File: src/rtl/mdio_capture_reader.sv
// ============================================================================
// Module   : mdio_capture_reader
// Purpose  : MDIO-side readback engine for the ADC capture memories. Accepts
//            register-file read requests, issues a one-cycle chip enable and
//            address to exactly one capture memory, waits RD_LAT cycles, and
//            returns one lane of the addressed word with a valid strobe.
//            Tracks busy, overrun, out-of-range and end-of-buffer status.
// Optional : `define MDIO_RD_AUTOINC_EN adds an internal {sel, addr} pointer
//            with load and auto-increment for sweeping a capture buffer.
// Ports    : clk, rstn (async active-low)
//            rd_en, rd_req, rd_load, rd_sel, rd_addr, auto_inc, last_sel
//            mem_din (flattened read data), mem_cen (one-hot), mem_addr
//            rd_data, rd_valid, busy, rd_done, rd_ovf, rd_err
// Revision : 1.0 - initial release
// ============================================================================
`default_nettype none

module mdio_capture_reader #(
  parameter int NUM_MEM = 24,
  parameter int LANES   = 4,
  parameter int LANE_W  = 9,
  parameter int ADDR_W  = 15,
  parameter int RD_LAT  = 1,
  localparam int SEL_W  = $clog2(NUM_MEM * LANES)
) (
  input  logic                             clk,
  input  logic                             rstn,
  input  logic                             rd_en,
  input  logic                             rd_req,
  input  logic                             rd_load,
  input  logic [SEL_W-1:0]                 rd_sel,
  input  logic [ADDR_W-1:0]                rd_addr,
  input  logic                             auto_inc,
  input  logic [SEL_W-1:0]                 last_sel,
  input  logic [NUM_MEM*LANES*LANE_W-1:0]  mem_din,
  output logic [NUM_MEM-1:0]               mem_cen,
  output logic [NUM_MEM*ADDR_W-1:0]        mem_addr,
  output logic [LANE_W-1:0]                rd_data,
  output logic                             rd_valid,
  output logic                             busy,
  output logic                             rd_done,
  output logic                             rd_ovf,
  output logic                             rd_err
);

  localparam int         NUM_LANES = NUM_MEM * LANES;
  // WAIT is left once the counter (started at 1 in ISSUE) reaches RD_LAT-1.
  localparam logic [2:0] WAIT_LAST = 3'(RD_LAT - 1);

  typedef enum logic [1:0] {
    S_IDLE  = 2'd0,
    S_ISSUE = 2'd1,
    S_WAIT  = 2'd2,
    S_CAPT  = 2'd3
  } state_t;

  state_t              state, state_nxt;
  logic [SEL_W-1:0]    sel_q;
  logic [ADDR_W-1:0]   addr_q;
  logic [2:0]          wait_cnt;
  logic [SEL_W-1:0]    req_sel;
  logic [ADDR_W-1:0]   req_addr;
  logic [SEL_W-1:0]    cur_mem;
  logic [LANE_W-1:0]   lane_data;
  logic                idle;
  logic                req_ok;
  logic                req_bad;
  logic                req_drop;

  assign idle     = (state == S_IDLE);
  assign busy     = !idle;
  assign req_ok   = rd_en && rd_req && idle && (req_sel <= last_sel);
  assign req_bad  = rd_en && rd_req && idle && (req_sel >  last_sel);
  assign req_drop = rd_en && rd_req && !idle;

`ifdef MDIO_RD_AUTOINC_EN
  logic [SEL_W-1:0]  ptr_sel,  base_sel,  nxt_sel;
  logic [ADDR_W-1:0] ptr_addr, base_addr, nxt_addr;

  // A load in the same cycle as a request is seen by that request.
  assign base_sel  = rd_load ? rd_sel  : ptr_sel;
  assign base_addr = rd_load ? rd_addr : ptr_addr;
  assign req_sel   = auto_inc ? base_sel  : rd_sel;
  assign req_addr  = auto_inc ? base_addr : rd_addr;

  always_comb begin
    nxt_addr = base_addr + 1'b1;
    nxt_sel  = base_sel;
    if (&base_addr) begin
      nxt_sel = (base_sel >= last_sel) ? '0 : base_sel + 1'b1;
    end
  end

  always_ff @(posedge clk or negedge rstn) begin
    if (!rstn) begin
      ptr_sel  <= '0;
      ptr_addr <= '0;
    end else if (!rd_en) begin
      ptr_sel  <= '0;
      ptr_addr <= '0;
    end else if (req_ok && auto_inc) begin
      ptr_sel  <= nxt_sel;
      ptr_addr <= nxt_addr;
    end else if (rd_load) begin
      ptr_sel  <= rd_sel;
      ptr_addr <= rd_addr;
    end
  end
`else
  logic unused_autoinc;
  assign unused_autoinc = &{1'b0, rd_load, auto_inc};
  assign req_sel        = rd_sel;
  assign req_addr       = rd_addr;
`endif

  // Global lane select maps straight onto the flattened lane index.
  assign cur_mem   = sel_q / SEL_W'(LANES);
  assign lane_data = (int'(sel_q) < NUM_LANES) ? mem_din[sel_q*LANE_W +: LANE_W] : '0;

  for (genvar m = 0; m < NUM_MEM; m++) begin : g_mem
    logic hit;
    assign hit                          = (state == S_ISSUE) && (cur_mem == SEL_W'(m));
    assign mem_cen[m]                   = hit;
    assign mem_addr[m*ADDR_W +: ADDR_W] = hit ? addr_q : '0;
  end

  always_ff @(posedge clk or negedge rstn) begin
    if (!rstn) state <= S_IDLE;
    else       state <= state_nxt;
  end

  always_comb begin
    state_nxt = state;
    case (state)
      S_IDLE:  if (req_ok) state_nxt = S_ISSUE;
      S_ISSUE: state_nxt = (RD_LAT == 1) ? S_CAPT : S_WAIT;
      S_WAIT:  if (wait_cnt == WAIT_LAST) state_nxt = S_CAPT;
      S_CAPT:  state_nxt = S_IDLE;
      default: state_nxt = S_IDLE;
    endcase
    if (!rd_en) state_nxt = S_IDLE;
  end

  always_ff @(posedge clk or negedge rstn) begin
    if (!rstn) begin
      sel_q    <= '0;
      addr_q   <= '0;
      wait_cnt <= '0;
      rd_data  <= '0;
      rd_valid <= 1'b0;
      rd_done  <= 1'b0;
      rd_ovf   <= 1'b0;
      rd_err   <= 1'b0;
    end else if (!rd_en) begin
      sel_q    <= '0;
      addr_q   <= '0;
      wait_cnt <= '0;
      rd_data  <= '0;
      rd_valid <= 1'b0;
      rd_done  <= 1'b0;
      rd_ovf   <= 1'b0;
      rd_err   <= 1'b0;
    end else begin
      if (req_ok) begin
        sel_q  <= req_sel;
        addr_q <= req_addr;
      end
      if (state == S_ISSUE)     wait_cnt <= 3'd1;
      else if (state == S_WAIT) wait_cnt <= wait_cnt + 3'd1;
      rd_valid <= (state == S_CAPT);
      if (state == S_CAPT) begin
        rd_data <= lane_data;
        if ((sel_q == last_sel) && (&addr_q)) rd_done <= 1'b1;
      end
      if (req_bad)  rd_err <= 1'b1;
      if (req_drop) rd_ovf <= 1'b1;
    end
  end

endmodule

`default_nettype wire

File: config.mk
export PLATFORM = ihp-sg13g2
export DESIGN_NAME = mdio_capture_reader
export DESIGN_NICKNAME = d
export VERILOG_FILES = /design/src/rtl/mdio_capture_reader.sv
export SDC_FILE = /design/constraint.sdc
export NUM_CORES = 1
export LEC_CHECK = 0
export ABC_AREA = 1
export BUFFER_PORTS_ARGS = -buffer_cell sg13g2_buf_2
export CORE_AREA = 22 22 422 425
export CTS_CLUSTER_DIAMETER = 50
export DETAILED_ROUTE_END_ITERATION = 10
export DIE_AREA = 0 0 444 447
export PLACE_DENSITY = 0.48
export SYNTH_ARGS = -nofsm -noshare
export SYNTH_HDL_FRONTEND = slang
export SYNTH_SLANG_ARGS = --single-unit
File: constraint.sdc
create_clock -name clk -period 1.6 [get_ports clk]
set_input_delay 0.16 -clock clk [delete_from_list [all_inputs] [get_ports clk]]
set_output_delay 0.16 -clock clk [all_outputs]
set_load 0.01 [all_outputs]
==> flow_summary_export.csv, run 1 <==
group,metric,value,unit
floorplanning,start_util,17.4,%
detailed_routing,ant_nets,0,
detailed_routing,vias,24600,
logic_synthesis,synth_fp_nets,3772,
timing,worstMarginPinSlew,0.405,ns
floorplanning,io_pins,1297,
finish,drive_above_1_share,43.2,%
global_routing,grt_start_max_net_pins,9,
setup_path,end_kind,"register",
logic_synthesis,ys_types,33,
timing,hold_viol,0,
setup_path,ff2ff_setup_slack,-0.03,ns
floorplanning,dieArea,198000,um2
timing,drv_slew,0,
logic_synthesis,avgSynthCellArea,9.71,um2
logic_synthesis,yosysSeqAreaShare,7.03,%
cts,worstSkewPairLatency,0.17,ns
finish,nets,5425,
finish,multi_input_area,20000,um2
cts,path_clk_slew,0.02,ns
placement,place_congestion,0.637,
detailed_routing,drt_first_pass_iters,5,
timing,setup_ws,-0.0277,ns
detailed_routing,drt-initial-drc-count,1641,
detailed_routing,drc,0,
min_path,min_from,"rd_addr[7]",
power_and_ir_drop,p_total,6960,uW
setup_path,crit_arrival,1.68,ns
finish,stdcell_count,4524,
setup_path,reg2regPathDepth,15,
setup_path,critical_path_class,"register to register",
global_routing,track_usage,11.5,%
detailed_routing,wl_per_cell,41.2,um
timing,drv_fanout,0,
global_routing,grt_pass1_wl,241000,um
logic_synthesis,yosys_register_bits,40,
logic_synthesis,mappedNetlistArea,27900,um2
status,violations,"negative setup slack",
timing,finalCritPeriodShare,102,%
floorplanning,core_area,160000,um2
timing,fmax,0.614,GHz
timing,finalSetupTns,-0.0550,ns
setup_path,crit_path_max_fanout,8,
setup_path,r2r_start,"sel_q[0]$_DFFE_PN0P_",
detailed_routing,viasPerCell,5.44,
cts,cts.path.max_buffers,2,
job,drv_cap,0,
floorplanning,die_x,444,um
timing,fin_skew,0.00423,ns
floorplanning,tap_cells,0,
floorplanning,row_count,106,
cts,htreeDepth,3,
timing,period_needed,1.63,ns
timing,setup_viol,3,
placement,dpl.cell_count,4436,
global_routing,antenna_found_initial,9,
cts,cts_hold_buf,0,
cts,cts_made_buffers,9,
setup_path,crit_required,1.65,ns
power_and_ir_drop,power.density,158,nW/um2
finish,antenna_cells,0,
detailed_routing,drt-total-wl,186000,um
timing,rsz0062_at_grt,"yes",
logic_synthesis,ys_warn_count,1,
placement,numPortBuffers,1294,
power_and_ir_drop,vdd_drop_max,3960,uV
power_and_ir_drop,p_leak,7.46,uW
floorplanning,die_y,447,um
status,status,"finished, violations left",
global_routing,grt_pass1_vias,24900,
setup_path,timing.rr.end,"rd_data[1]$_DFFE_PN0P_",
global_routing,overflow,0,
cts,root_buffer,"buf_16",
min_path,hold_path.class,"input port to register",
logic_synthesis,syn_inst,2873,
cts,cts_tree,"done",
timing,max_slew_margin,83.9,%
cts,cts.sinks,40,
setup_path,startpoint_type,"register",
min_path,holdPathStages,3,
min_path,min_to,"addr_q[7]$_DFFE_PN0P_",
finish,regArea,1970,um2
finish,syn_to_final_growth,57.6,%
placement,dpl.hpwl,168000,um
finish,fillerInstances,11900,
critical path: stages (launching register included):
cell and delay (ns):
dfrbpq_2 0.21, buf_2 0.14, buf_4 0.14, buf_2 0.12, buf_2 0.14, nand2b_1 0.08
nand3_1 0.06, nand2_1 0.08, nand2_1 0.04, nand2_1 0.08, nor2_1 0.11, nor2_1 0.06
nor2_1 0.08, nand2_2 0.10, nand2_2 0.04, nand2_2 0.04
cell families (layout without fill, tap and decap cells):
group / count (synthesis) / count (layout) / synth area share (%)
xor gates and xnor gates: 5 / 5 / 0.260
AOI/OAI and AO/OA: 441 / 441 / 14.5
muxes: 2 / 2 / 0.130
and+or+nand+nor: 1848 / 1848 / 54.9
DFF: 40 / 40 / 7.03
buffers and inverters: 537 / 2188 / 23.1
power by group:
group	switching, uW	internal, uW
Clock	341	816
Combinational	2280	2030
Sequential	41.2	1450
Total	2660	4290
area by class of cell:
type                            instances  area share, %
Multi-Input combinational cell       2296           45.4
Timing Repair Buffer                 1913           45.2
Clock buffer                            9          0.929
Sequential cell                        40           4.49
Inverter                              266           3.90
worst max path at each step:
stage	startpoint	to	slack, ns	cells past startpoint
after floorplan	sel_q[0]$_DFFE_PN0P_	rd_data[4]$_DFFE_PN0P_	0.36	14
after global placement	sel_q[0]$_DFFE_PN0P_	rd_data[7]$_DFFE_PN0P_	-0.36	15
after detailed placement	sel_q[0]$_DFFE_PN0P_	rd_data[3]$_DFFE_PN0P_	-0.43	17
after CTS	sel_q[0]$_DFFE_PN0P_	rd_data[6]$_DFFE_PN0P_	-0.1	14
after global routing	sel_q[0]$_DFFE_PN0P_	rd_data[3]$_DFFE_PN0P_	-0.18	17
final	sel_q[0]$_DFFE_PN0P_	rd_data[1]$_DFFE_PN0P_	-0.03	15
state kept, by name, indices dropped and copies added (netlist names):
| register | cells |
|---|---|
| wait_cnt | 3 |
| rd_ovf | 1 |
| sel_q | 7 |
| rd_data | 9 |
| state | 2 |
| rd_done | 1 |
| addr_q | 15 |
| rd_valid | 1 |
| rd_err | 1 |
per-layer routing:
layer / share of wire, % / global-route usage, % / wire length [um] / vias to the layer above
Metal1: - / - / - / 12200
Metal4: 2.8 / 0.127 / 5300 / 30
Metal2: 47 / 25.6 / 88300 / 11600
Metal3: 50 / 20.8 / 92500 / 715
Metal5: 0.098 / 0 / 183 / -
per-stage QoR:
stage	hold slack [ns]	setup slack (ns)	util [%]	instance area (um2)
after floorplan	0.257	0.364	-	27900
after CTS	0.150	-0.0994	26.7	42800
after detailed placement	0.289	-0.432	25.6	41000
after global placement	0.275	-0.360	25.6	41000
final	0.170	-0.0277	27.4	44000
after global routing	0.155	-0.181	27.4	44000
Yosys cell counts:
cell | instances | area, um2
buf_2 | 38 | 345
inv_1 | 228 | 1240
nor2b_2 | 2 | 25.4
nand2b_2 | 16 | 232
buf_4 | 67 | 973
nor2_2 | 57 | 621
nor3_1 | 1 | 9.07
nor4_1 | 3 | 32.7
nand4_1 | 3 | 32.7
nor3_2 | 2 | 32.7
a21oi_2 | 7 | 102
nand3_1 | 228 | 2070
nand2_2 | 51 | 555
buf_1 | 57 | 414
a22oi_1 | 3 | 32.5
xor2_1 | 2 | 29.0
nand2_1 | 511 | 3710
inv_8 | 3 | 54.4
nand3b_1 | 64 | 813
nand2b_1 | 293 | 2660
dfrbpq_1 | 40 | 1960
inv_4 | 16 | 174
nor2_1 | 589 | 4270
nor2b_1 | 27 | 245
buf_8 | 84 | 1980
and2_1 | 1 | 9.07
buf_16 | 25 | 1130
inv_2 | 19 | 138
mux2_1 | 2 | 36.3
o21ai_1 | 257 | 2330
xnor2_1 | 3 | 43.5
a21oi_1 | 173 | 1570
a21o_1 | 1 | 12.7
what timing repair did:
| action | CTS | global route |
|---|---|---|
| setup endpoints to repair | 360 | 285 |
| pin swaps | 63 | 66 |
| resized for setup | 190 | 140 |
| setup buffers | 42 | 47 |
layout by cell type, fill, tap and decap left out:
master,instances
nor4_1,3
nand3b_1,64
dfrbpq_2,8
dfrbpq_1,32
buf_16,37
buf_1,286
nand3_1,228
nor2_2,114
a22oi_1,3
xnor2_1,3
inv_4,26
xor2_1,2
o21ai_1,257
nor2_1,532
nor3_2,2
buf_2,1417
nand4_1,3
buf_4,67
and2_1,1
inv_8,4
buf_8,115
inv_1,225
mux2_1,2
nor2b_1,23
nand2_1,449
nor2b_2,6
nor3_1,1
a21oi_1,162
inv_16,2
nand2b_2,16
nand2b_1,293
a21o_1,1
a21oi_2,18
inv_2,9
nand2_2,113
No activity file was read; power rests on OpenSTA's default activity.
==> inputs of run 2 (changes only) <==
--- a/config.mk
+++ b/config.mk
@@ -7,11 +7,12 @@
 export LEC_CHECK = 0
 export ABC_AREA = 1
 export BUFFER_PORTS_ARGS = -buffer_cell sg13g2_buf_2
-export CORE_AREA = 22 22 422 425
+export CORE_AREA = 18 18 430 433
 export CTS_CLUSTER_DIAMETER = 50
 export DETAILED_ROUTE_END_ITERATION = 10
-export DIE_AREA = 0 0 444 447
-export PLACE_DENSITY = 0.48
+export DIE_AREA = 0 0 448 451
+export GPL_TIMING_DRIVEN = 0
+export PLACE_DENSITY = 0.47
 export SYNTH_ARGS = -nofsm -noshare
 export SYNTH_HDL_FRONTEND = slang
 export SYNTH_SLANG_ARGS = --single-unit
==> run 2 against run 1 <==
Net effect: the run still ends with negative setup slack unresolved; sequential share of layout area decreased by 0.57 points; clock power about the same; power increased by 20%.
==> flow_summary_export.csv, run 2 (synthesis results as in run 1) <==
group,metric,value,unit
setup_path,critPathTopFamily,"simple AND/OR/NAND/NOR gates",
global_routing,metal3_usage,29.5,%
setup_path,cpMaxStageDelayCell,"dfrbpq_2",
timing,drv_slew,0,
setup_path,end_kind,"register",
finish,fillerInstances,12300,
detailed_routing,drt-initial-drc-count,2141,
timing,setup_ws,-0.301,ns
power_and_ir_drop,p_leak,7.79,uW
floorplanning,row_count,109,
finish,mostFrequentLayoutCells,"1375 x buf_2, 470 x nand2_1, 357 x nor2_1, 292 x nand2b_1, 289 x nor2_2",
power_and_ir_drop,vdd_drop_max,5280,uV
global_routing,grt_pass1_vias,26500,
setup_path,crit_required,1.64,ns
placement,place_ws,-2.60,ns
timing,drv_fanout,0,
detailed_routing,drt-total-wl,252000,um
timing,setup_viol,83,
floorplanning,dieArea,202000,um2
global_routing,grt_start_max_net_pins,9,
cts,path_clk_slew,0.02,ns
floorplanning,start_util,16.5,%
detailed_routing,viasPerCell,5.86,
cts,cts.sinks,40,
setup_path,crit_arrival,1.95,ns
timing,finalSetupTns,-4.38,ns
timing,worstMarginPinSlew,0.511,ns
setup_path,startpoint_type,"register",
timing,max_slew_margin,79.6,%
cts,cts_tree,"done",
global_routing,grt_pass1_wl,311000,um
status,violations,"negative setup slack",
finish,largest_register,"addr_q",
finish,nets,5528,
floorplanning,core_area,169000,um2
floorplanning,die_y,451,um
finish,drive_above_1_share,48.3,%
timing,fin_skew,0.00257,ns
floorplanning,io_pins,1297,
placement,dpl.hpwl,222000,um
cts,cts_made_buffers,9,
detailed_routing,wl_metal2,107000,um
cts,root_buffer,"buf_16",
placement,place_congestion,0.635,
placement,numPortBuffers,1293,
detailed_routing,ant_nets,0,
setup_path,crit_chain,"buf_16, inv_16, buf_16, buf_16, buf_16, buf_1, buf_8, buf_2, nor2_2, o21ai_1, nand2_1, nand2_1, nor2_1, nor2_1, nor2_1, nand2_2, nand2_2, nand2_2",
setup_path,cp_slowest_stage_delay,0.22,ns
finish,largest_reg_flops,15,
setup_path,crit_top_cell,"buf_16",
power_and_ir_drop,power.density,167,nW/um2
timing,rsz0062_at_grt,"yes",
timing,hold_viol,0,
detailed_routing,wl_metal4,10600,um
global_routing,overflow,0,
timing,finalCritPeriodShare,119,%
global_routing,track_usage,15.3,%
timing,fmax,0.526,GHz
setup_path,crit_path_max_fanout,8,
finish,syn_to_final_growth,79.8,%
global_routing,busiest_layer,"Metal2",
floorplanning,die_x,448,um
cts,cts.path.max_buffers,2,
min_path,hold_path.class,"input port to register",
floorplanning,tap_cells,0,
detailed_routing,routed-wl-metal3,132000,um
status,status,"finished, violations left",
cts,worstSkewPairLatency,0.16,ns
setup_path,critical_path_class,"register to register",
global_routing,metal4_usage,0.203,%
finish,final_common_cell,"buf_2",
detailed_routing,drc,0,
cts,htreeDepth,3,
detailed_routing,drt_first_pass_iters,5,
finish,top_regs,"addr_q x15, rd_data x9, sel_q x7",
global_routing,grt_use_metal2,31.2,%
global_routing,antenna_found_initial,10,
timing,period_needed,1.90,ns
detailed_routing,vias,27100,
detailed_routing,wl_per_cell,54.5,um
job,drv_cap,0,
setup_path,critPathBufInv,8,
[run 2: cell types whose count changed in the layout (fill, tap and decap cells not counted), moves of 42 or more]
cell / delta
buf_16: +97
buf_2: -42
buf_8: +65
nor2_1: -175
nor2_2: +175
[run 2: what timing repair did]
item	4_1_cts	5_1_grt
setup endpoints to repair	380	321
cloned	0	0
gates resized for setup	704	276
pin swaps	123	88
setup buffers	148	109
hold buffers	0	0
[run 2: path summary, 6_finish.rpt]
path | start | slack [ns] | end | cells past startpoint
worst max register to register | sel_q[0]$_DFFE_PN0P_ | -0.30 | rd_data[5]$_DFFE_PN0P_ | 18
worst max-delay path | sel_q[0]$_DFFE_PN0P_ | -0.30 | rd_data[5]$_DFFE_PN0P_ | 18
min in group asynchronous | rstn | 0.40 | rd_err$_DFFE_PN0P_ | 2
worst min-delay path | rd_addr[1] | 0.17 | addr_q[1]$_DFFE_PN0P_ | 3
worst min register to register | rd_ovf$_DFFE_PN0P_ | 0.29 | rd_ovf$_DFFE_PN0P_ | 2
max in group asynchronous | rstn | 0.59 | rd_data[1]$_DFFE_PN0P_ | 4
[run 2: metal layers]
layer	vias up	share of wire (%)
Metal2	13200	43
Metal5	-	0.81
Metal4	100	4.2
Metal1	12500	-
Metal3	1323	52
[run 2: power by group]
| part | internal, uW | total (uW) | switching [uW] |
|---|---|---|---|
| Clock | 816 | 1150 | 329 |
| Sequential | 1440 | 1480 | 32.7 |
| Combinational | 2620 | 5760 | 3130 |
[run 2: cell type report]
cell class	count	area (um2)	area share (%)
diodes	1	5.44	0.0109
plain buffers	256	5630	11.2
clock buffers	9	408	0.814
inverters	266	1850	3.69
multi-input cells	2296	20600	41.0
flip-flops and latches	40	1970	3.92
repair buffers	1760	19700	39.3
[run 2: stage by stage]
step           total power [uW]  utilization (%)  instances  cell area [um2]  hold WS, ns
2_1_floorplan              3600                -       2873            27900        0.257
3_3_place_gp               5810             23.4       4166            39600        0.277
3_5_place_dp               6160             24.4       4396            41300        0.285
4_1_cts                    8100             28.1       4539            47600        0.156
5_1_grt                    8800             29.6       4627            50100        0.153
6_report                   8380             29.6       4628            50100        0.173
[run 2: tightest hold or removal path, cell delays in order]
cell and delay, ns:
buf_2 0.06, inv_1 0.03, o21ai_1 0.05
==> inputs of run 3 (changes only) <==
==> config.mk (replaced) <==
export PLATFORM = ihp-sg13g2
export DESIGN_NAME = mdio_capture_reader
export DESIGN_NICKNAME = d
export VERILOG_FILES = /design/src/rtl/mdio_capture_reader.sv
export SDC_FILE = /design/constraint.sdc
export NUM_CORES = 1
export LEC_CHECK = 0
export BUFFER_PORTS_ARGS = -buffer_cell sg13g2_buf_2
export CORE_AREA = 18 18 431 434
export CTS_CLUSTER_DIAMETER = 50
export DETAILED_ROUTE_END_ITERATION = 10
export DIE_AREA = 0 0 449 452
export GPL_TIMING_DRIVEN = 0
export PLACE_DENSITY = 0.42
export SYNTH_ARGS = -nofsm -noshare
export SYNTH_HDL_FRONTEND = slang
export SYNTH_SLANG_ARGS = --single-unit
==> run 3 against run 2 <==
Net effect: the run still ends with negative setup slack unresolved; sequential power grew 3%; sequential share of layout area grew 0.88 points; register-to-register slack is essentially flat; final cell count shrank 38%; combinational power shrank 9.9%; routed wire length shrank 23%; highest routed layer unchanged.
==> flow_summary_export.csv, run 3 <==
group,metric,value,unit
status,status,"finished, violations left",
status,violations,"negative setup slack",
cts,cts.sinks,40,
logic_synthesis,synth_top_area_share,39.4,%
floorplanning,dieArea,203000,um2
global_routing,grt_pass1_vias,18100,
timing,hold_viol,0,
placement,dpl.cell_count,2694,
finish,stdcell_count,2860,
timing,rsz0062_at_grt,"yes",
detailed_routing,drc,0,
power_and_ir_drop,p_clk_share,15.7,%
finish,largest_register,"addr_q",
setup_path,end_kind,"register",
setup_path,crit_path_max_fanout,5,
detailed_routing,vias,17400,
detailed_routing,drt_first_pass_iters,5,
logic_synthesis,muxShareOfSynthArea,43.9,%
timing,drv_slew,0,
cts,cts_hold_buf,0,
logic_synthesis,synth_compound_area_share,7.44,%
finish,drive_above_1_share,59.2,%
global_routing,antenna_found_initial,8,
floorplanning,tap_cells,0,
logic_synthesis,avgSynthCellArea,16.5,um2
timing,finalCritPeriodShare,119,%
cts,cts_tree,"done",
setup_path,startpoint_type,"register",
detailed_routing,routed-wl-metal3,81800,um
finish,syn_to_final_growth,97.5,%
finish,top_regs,"addr_q x15, rd_data x9, sel_q x7",
power_and_ir_drop,power_frac_seq,19.1,%
power_and_ir_drop,p_int,5110,uW
timing,drv_fanout,0,
logic_synthesis,synth_fp_nets,2156,
cts,worstSkewPairLatency,0.18,ns
setup_path,crit_arrival,1.95,ns
logic_synthesis,ys_top_cells_by_area,"mux4_1 39%, and2_1 17%, dfrbpq_1 9.4%, buf_8 5.0%, mux2_1 4.5%",
floorplanning,io_pins,1297,
cts,htreeDepth,3,
detailed_routing,ant_nets,0,
finish,largest_reg_flops,15,
power_and_ir_drop,swShare,35.7,%
power_and_ir_drop,combPwrFrac,65.2,%
power_and_ir_drop,vdd_drop_max,12200,uV
logic_synthesis,synth-xor-area-share,0.488,%
detailed_routing,viasPerCell,6.09,
timing,fin_skew,0.00654,ns
timing,max_slew_margin,83.3,%
timing,setup_viol,183,
detailed_routing,maxUsedRoutingLayer,"Metal5",
cts,root_buffer,"buf_16",
finish,final_common_cell,"buf_2",
detailed_routing,wl_metal2,106000,um
logic_synthesis,synthFlopType,"dfrbpq_1",
detailed_routing,drt-total-wl,195000,um
logic_synthesis,yosysSeqAreaShare,9.42,%
logic_synthesis,ys_types,35,
min_path,hold_path.class,"input port to register",
global_routing,grt_start_max_net_pins,9,
timing,period_needed,1.91,ns
logic_synthesis,ys_warn_count,1,
timing,holdWs,0.170,ns
global_routing,track_usage,11.8,%
cts,cts_made_buffers,9,
finish,utilization,24.2,%
timing,setup_ws,-0.310,ns
floorplanning,start_util,12.2,%
cts,path_clk_slew,0.03,ns
detailed_routing,wl_metal4,6560,um
detailed_routing,wl_per_cell,68.2,um
power_and_ir_drop,switchingPower,2850,uW
power_and_ir_drop,power.density,194,nW/um2
timing,fmax,0.523,GHz
placement,numPortBuffers,1293,
detailed_routing,drt-initial-drc-count,1316,
logic_synthesis,yosysTopAreaCell,"mux4_1",
floorplanning,core_area,170000,um2
logic_synthesis,yosys_register_bits,40,
logic_synthesis,netlist_top_cells_count,"395 x and2_1, 215 x mux4_1, 82 x buf_1, 59 x a22oi_1, 52 x mux2_1",
global_routing,overflow,0,
finish,mostFrequentLayoutCells,"1331 x buf_2, 389 x and2_1, 215 x mux4_1, 212 x buf_1, 131 x buf_8",
placement,dpl.hpwl,173000,um
setup_path,critical_path_class,"register to register",
floorplanning,die_x,449,um
finish,fillerInstances,12000,
cts,cts.path.max_buffers,2,
floorplanning,die_y,452,um
finish,nets,3760,
logic_synthesis,mappedNetlistArea,20800,um2
floorplanning,row_count,109,
setup_path,crit_required,1.64,ns
logic_synthesis,syn_inst,1257,
power_and_ir_drop,p_leak,8.46,uW
logic_synthesis,synth_comb_area_leader,"multiplexers",
timing,worstMarginPinSlew,0.418,ns
placement,place_congestion,0.670,
logic_synthesis,yosys.area_share.simple,24.4,%
global_routing,grt_pass1_wl,236000,um
job,drv_cap,0,
logic_synthesis,synth.most_common_cell,"and2_1",
## run 3: cell count changes after synthesis, sizes merged, moves of 207 or more
cell / previous run / this run
nor2: 646 / 32
nand2: 562 / 40
mux4: 0 / 215
inv: 266 / 14
nand2b: 309 / 6
and2: 1 / 395
nand3: 228 / 21
o21ai: 257 / 20
## run 3: worst max-delay path, stage by stage (launching register included)
cell      delay, ns
dfrbpq_2       0.22
buf_8          0.11
buf_16         0.07
buf_16         0.07
buf_16         0.08
buf_16         0.08
mux4_1         0.35
nand3_1        0.07
and4_2         0.24
o21ai_1        0.12
o21ai_1        0.25
a22oi_1        0.10
## run 3: power by group through the flow
| stage | sequential (uW) | combinational (uW) | clock (uW) |
|---|---|---|---|
| 2_1_floorplan | 1480 | 2140 | 0 |
| 3_3_place_gp | 1480 | 4170 | 0 |
| 3_5_place_dp | 1480 | 4470 | 0 |
| 4_1_cts | 1490 | 5100 | 1270 |
| 5_1_grt | 1530 | 5530 | 1310 |
| 6_report | 1520 | 5190 | 1250 |
## run 3: per-stage QoR
| stage | TNS [ns] | total power [uW] | setup WS, ns | area (um2) |
|---|---|---|---|---|
| 2_1_floorplan | 0 | 3630 | 0.313 | 20800 |
| 3_3_place_gp | -15.80 | 5650 | -0.511 | 32500 |
| 3_5_place_dp | -252.20 | 5960 | -1.88 | 33600 |
| 4_1_cts | -45.86 | 7850 | -0.340 | 38400 |
| 5_1_grt | -66.09 | 8360 | -0.423 | 41100 |
| 6_report | -9.08 | 7960 | -0.310 | 41100 |
## run 3: layout make-up
| type | count | area, um2 | share of cell area [%] |
|---|---|---|---|
| buffer | 212 | 4520 | 11.0 |
| inverter | 14 | 129 | 0.314 |
| timing repair buffer | 1606 | 17900 | 43.7 |
| antenna | 1 | 5.44 | 0.0132 |
| sequential | 40 | 1970 | 4.80 |
| clock buffer | 9 | 408 | 0.994 |
| multi-input combinational | 978 | 16100 | 39.2 |
## run 3: worst paths after layout
path	cells past startpoint	slack (ns)	end	start
worst max-delay path	11	-0.31	rd_data[8]$_DFFE_PN0P_	sel_q[0]$_DFFE_PN0P_
worst min register to register	2	0.28	rd_ovf$_DFFE_PN0P_	rd_ovf$_DFFE_PN0P_
worst max register to register	11	-0.31	rd_data[8]$_DFFE_PN0P_	sel_q[0]$_DFFE_PN0P_
min in group asynchronous	3	0.58	addr_q[2]$_DFFE_PN0P_	rstn
worst min-delay path	2	0.17	addr_q[8]$_DFFE_PN0P_	rd_addr[8]
max in group asynchronous	4	0.58	sel_q[6]$_DFFE_PN0P_	rstn
## run 3: cell families (layout without fill, tap and decap cells)
kind of cell	count (synthesis)	after routing
flops	40	40
compound gates	141	141
simple gates	563	563
buf+inv	239	1841
mux	267	267
other cells	0	1
xor+xnor	7	7
## run 3: repair_timing
action                     CTS  global route
gates resized for setup    463           190
setup buffers               62           108
hold endpoints to repair     0             0
pin swaps                   35            38
setup endpoints to repair  411           405
## run 3: layer usage
metal / global-route usage, % / vias up
Metal1: - / 8099
Metal2: 30.1 / 8772
Metal3: 18.0 / 522
Metal4: 0.586 / 14
Metal5: 0 / -
